==> src/rtl/counter_rr_sched.sv <==
// Round-robin arbiter that shares one down-counter between two requesters.
// Optional macro CNT_PAUSE_EN adds a pause input that freezes the RUN phase.
module counter_rr_sched #(
    parameter int WIDTH = 8
) (
    input  logic             clk,
    input  logic             rst_n,
    input  logic             req0,
    input  logic             req1,
`ifdef CNT_PAUSE_EN
    input  logic             pause,
`endif
    input  logic [WIDTH-1:0] val0,
    input  logic [WIDTH-1:0] val1,
    output logic             gnt0,
    output logic             gnt1,
    output logic             done0,
    output logic             done1,
    output logic             busy,
    output logic [WIDTH-1:0] cnt
);

    typedef enum logic [1:0] {
        IDLE = 2'd0,
        RUN  = 2'd1,
        DONE = 2'd2
    } state_t;

    localparam logic [WIDTH-1:0] ONE = {{(WIDTH-1){1'b0}}, 1'b1};

    state_t           state, state_nxt;
    logic [WIDTH-1:0] cnt_nxt;
    logic             gnt0_nxt, gnt1_nxt;
    logic             done0_nxt, done1_nxt;
    logic             last, last_nxt;
    logic             pick0;
    logic             hold;

`ifdef CNT_PAUSE_EN
    assign hold = pause;
`else
    assign hold = 1'b0;
`endif

    always_ff @(posedge clk) begin
        if (!rst_n) begin
            state <= IDLE;
            cnt   <= '0;
            gnt0  <= 1'b0;
            gnt1  <= 1'b0;
            done0 <= 1'b0;
            done1 <= 1'b0;
            last  <= 1'b1;
        end else begin
            state <= state_nxt;
            cnt   <= cnt_nxt;
            gnt0  <= gnt0_nxt;
            gnt1  <= gnt1_nxt;
            done0 <= done0_nxt;
            done1 <= done1_nxt;
            last  <= last_nxt;
        end
    end

    always_comb begin
        state_nxt = state;
        cnt_nxt   = cnt;
        gnt0_nxt  = gnt0;
        gnt1_nxt  = gnt1;
        done0_nxt = 1'b0;
        done1_nxt = 1'b0;
        last_nxt  = last;
        // On a tie, requester 0 wins only when requester 1 was served last.
        pick0     = req0 && (!req1 || last);
        case (state)
            IDLE: begin
                if (req0 || req1) begin
                    cnt_nxt   = pick0 ? val0 : val1;
                    gnt0_nxt  = pick0;
                    gnt1_nxt  = !pick0;
                    state_nxt = RUN;
                end
            end
            RUN: begin
                if (!hold) begin
                    if (cnt != '0) begin
                        cnt_nxt = cnt - ONE;
                    end else begin
                        state_nxt = DONE;
                        gnt0_nxt  = 1'b0;
                        gnt1_nxt  = 1'b0;
                        done0_nxt = gnt0;
                        done1_nxt = gnt1;
                        last_nxt  = gnt1;
                    end
                end
            end
            DONE: begin
                state_nxt = IDLE;
            end
            default: begin
                state_nxt = IDLE;
            end
        endcase
    end

    assign busy = (state != IDLE);

endmodule
==> config.mk <==
export PLATFORM = ihp-sg13g2
export DESIGN_NAME = counter_rr_sched
export DESIGN_NICKNAME = d
export VERILOG_FILES = /design/src/rtl/counter_rr_sched.sv
export SDC_FILE = /design/constraint.sdc
export NUM_CORES = 1
export LEC_CHECK = 0
export BUFFER_PORTS_ARGS = -buffer_cell sg13g2_buf_2
export CORE_AREA = 20 20 83 86
export DETAILED_ROUTE_END_ITERATION = 7
export DIE_AREA = 0 0 103 106
export PLACE_DENSITY = 0.64
export SETUP_SLACK_MARGIN = 0.1
export SLEW_MARGIN = 25
export SYNTH_ARGS = -nofsm -noshare
export SYNTH_HDL_FRONTEND = slang
export SYNTH_SLANG_ARGS = --single-unit
export TNS_END_PERCENT = 1
==> constraint.sdc <==
create_clock -name clk -period 1.09 [get_ports clk]
set_input_delay 0.327 -clock clk [delete_from_list [all_inputs] [get_ports clk]]
set_output_delay 0.327 -clock clk [all_outputs]
set_load 0.03 [all_outputs]
==> metrics.csv <==
stage,metric,value,unit
outcome,status,"finished, final reports clean",
finish,Non-Filler Instances,162,
sta,max-fanout violation count,0,
route,vias per inst,5.494,
die,I/O pin count,33,
clock_network,clock transition at the registers of the reported paths,50,ps
sta,slew margin rel.,91.91,%
placement,Cell Count Post-Placement,155,
synth,"Top FF cell, synth",dfrbpq_1,
global_routing,pin count of the biggest net entering global routing,9,
critical_path,"CP delay by family, top",flip-flops,
power_and_ir_drop,VDD IR-drop max,10.44,mV
sta,"Hold Vio Cnt, Final",0,
sta,# setup viols final,0,
synth,sequential fraction of the synthesis area,45.56,%
power_and_ir_drop,Pwr Total,2.032,mW
sta,Worst Tran Pin Value,202.8,ps
sta,clk_skew,9.082,ps
clock_network,Root Buffer,buf_2,
synth,ranking of synthesized cells by area,"dfrbpq_1 (46%), o21ai_1 (8.4%), mux2_1 (7.9%)",
synth,leading area contributor after synthesis,dfrbpq_1,
clock_network,CTS tree,built,
critical_path,CP Max Fanout,5,
critical_path,Required @ worst endpoint,760,ps
critical_path,CP peak stage delay,210,ps
placement,placed cell area,0.002101,sq mm
finish,"Design Area, Final",0.002194,sq mm
sta,RSZ-0062 raised after global routing,yes,
sta,Max Freq,1035,MHz
placement,GP Congestion,0.5284,
clock_network,H-Tree Depth,2,
route,Routed WL,3665,microns
global_routing,antenna violations before repair,0,
route,Metal4 wire length,96,microns
sta,final worst slack,123.4,ps
global_routing,global-route wire length before repair,5464,microns
finish,layout cell share with drive strength beyond 1,37.04,%
global_routing,vias in the first global route,925,
flow_run,Max-cap violations,0,
synth,synthesized area,0.001613,sq mm
sta,period utilization,88.68,%
sta,"Slew Viols, Final",0,
route,DR WL/cell,22.62,microns
critical_path,"Buf+Inv Stages, Crit Path",1,
die,site row count,16,
placement,pre-CTS WS,-11.67,ps
sta,worst hold slack,294.1,ps
critical_path,CP Launch Type,flop,
route,DRC,0,
die,die area,0.01092,sq mm
critical_path,"Worst Path Class, Setup",reg2out,
clock_network,Clock Path Buffers,2,
finish,Layout Utilization,58.13,%
synth,Syn Area/Cell,16.29,sq um
synth,synthesized instance count,99,
synth,Synth Register Bits,15,
critical_path,Critical-path top delay cell,dfrbpq_2,
die,Tapcell Cnt,0,
die,Initial Util,42.74,%
die,Die Ht,106,microns
critical_path,crit-path cells,or2_1 -> buf_2,
synth,Ys Warns,1,
route,DR iter-0 viols,53,
synth,count of different cell masters after synthesis,29,
global_routing,GRT Residual Overflow,0,
finish,layout net count,183,
die,Core Region,0.003774,sq mm
route,first-pass iteration count of the detailed router,4,
clock_network,TritonCTS Buffers,5,
power_and_ir_drop,pwr dens,926.1,mW/mm^2
min_path,Hold Path Class,reg2reg,
route,final antenna-violating net count,0,
placement,dpl hpwl,2933,microns
route,vias,890,
power_and_ir_drop,LEAKAGE,107.9,nW
critical_path,CP endpoint kind,output pin,
global_routing,gr usage total,4.788,%
finish,Area Growth Syn to Fin,36.00,%
finish,n_diodes,0,
clock_network,clock sink total,15,
clock_network,CTS Hold Bufs,0,
die,Die X,103,microns
critical_path,CP arrival,640,ps
clock_network,clock latency on the worst-skew pair,190,ps
synth,share of the synthesized area in the top cell type,45.56,%
sta,min cycle time layout,966.6,ps
placement,PortBufs,32,
sta,setup TNS,0,ps
route,routed wl Metal3,1652,microns
route,DRT Metal2 WL,1916,microns
[registers in the layout, summed over array words and instances, names as in the netlist]
register	cells
done1	1
last	1
gnt1	1
gnt0	1
cnt	8
done0	1
state	2
[area by class of cell]
type / instances / area [sq um]
Sequential cell: 15 / 747.5
Clock buffer: 5 / 45.36
Inverter: 4 / 27.22
Clock inverter: 1 / 5.443
Multi-Input combinational cell: 77 / 825.6
Fill cell: 225 / 1580
Timing Repair Buffer: 45 / 433.6
Tie cell: 15 / 108.9
[kinds of logic after synthesis]
| kind of cell | Yosys count | synth area share, % |
|---|---|---|
| DFF | 15 | 45.56 |
| AOI/OAI and AO/OA | 24 | 14.28 |
| and+or+nand+nor | 45 | 27.45 |
| other | 1 | 0.4500 |
| buffers and inverters | 6 | 3.150 |
| muxes | 8 | 9.112 |
[layer usage]
layer | part of all wire, % | track usage [%] | up-vias
Metal1 | - | - | 475
Metal2 | 52 | 11.72 | 388
Metal3 | 45 | 7.966 | 27
Metal4 | 2.6 | 0 | 0
Metal5 | 0 | 0 | -
[synth_stat cells, types with 2 or more instances]
cell / instances
dfrbpq_1: 15
o21ai_1: 15
nand2_1: 10
nand3_1: 8
mux2_1: 7
nor2_1: 6
a21oi_1: 5
and2_1: 3
inv_1: 3
nand2b_1: 3
a22oi_1: 2
nand3b_1: 2
nor3_2: 2
nor4_2: 2
or2_1: 2
[report_power, final]
group / switching [mW] / internal [mW] / total [mW]
registers: 0.0863 / 0.928 / 1.01
logic: 0.453 / 0.342 / 0.796
clock network: 0.128 / 0.0933 / 0.221
total: 0.667 / 1.36 / 2.03
[timing repair]
| item | 4_1_cts | 5_1_grt |
|---|---|---|
| resized for setup | 1 | 10 |
| setup buffers | 0 | 1 |
| gates cloned | 0 | 0 |
| setup endpoints to repair | 2 | 16 |
| pin swaps | 0 | 5 |
[layout by cell type (no fill, tap or decap), drive strengths merged]
master	synthesis	final
or4	1	1
nor4	3	3
and2	3	3
nor2	6	6
mux2	8	8
nand4	1	1
nor2b	2	2
a21oi	6	6
nand3	8	8
tiehi	1	15
nor3	3	3
nand2	11	11
inv	4	5
a21o	1	1
o21ai	15	15
buf	2	50
dfrbpq	15	15
nand2b	3	3
a22oi	2	2
or2	2	2
nand3b	2	2
[path summary, 6_finish.rpt]
check	startpoint	end	depth (start not counted)	slack, ps
setup / recovery	state[0]	busy	2	120
setup reg to reg	cnt[0]	cnt[3]	5	130
hold / removal	gnt0	done0	1	290
hold reg to reg	gnt0	done0	1	290
(Power assumes the default switching activity.)
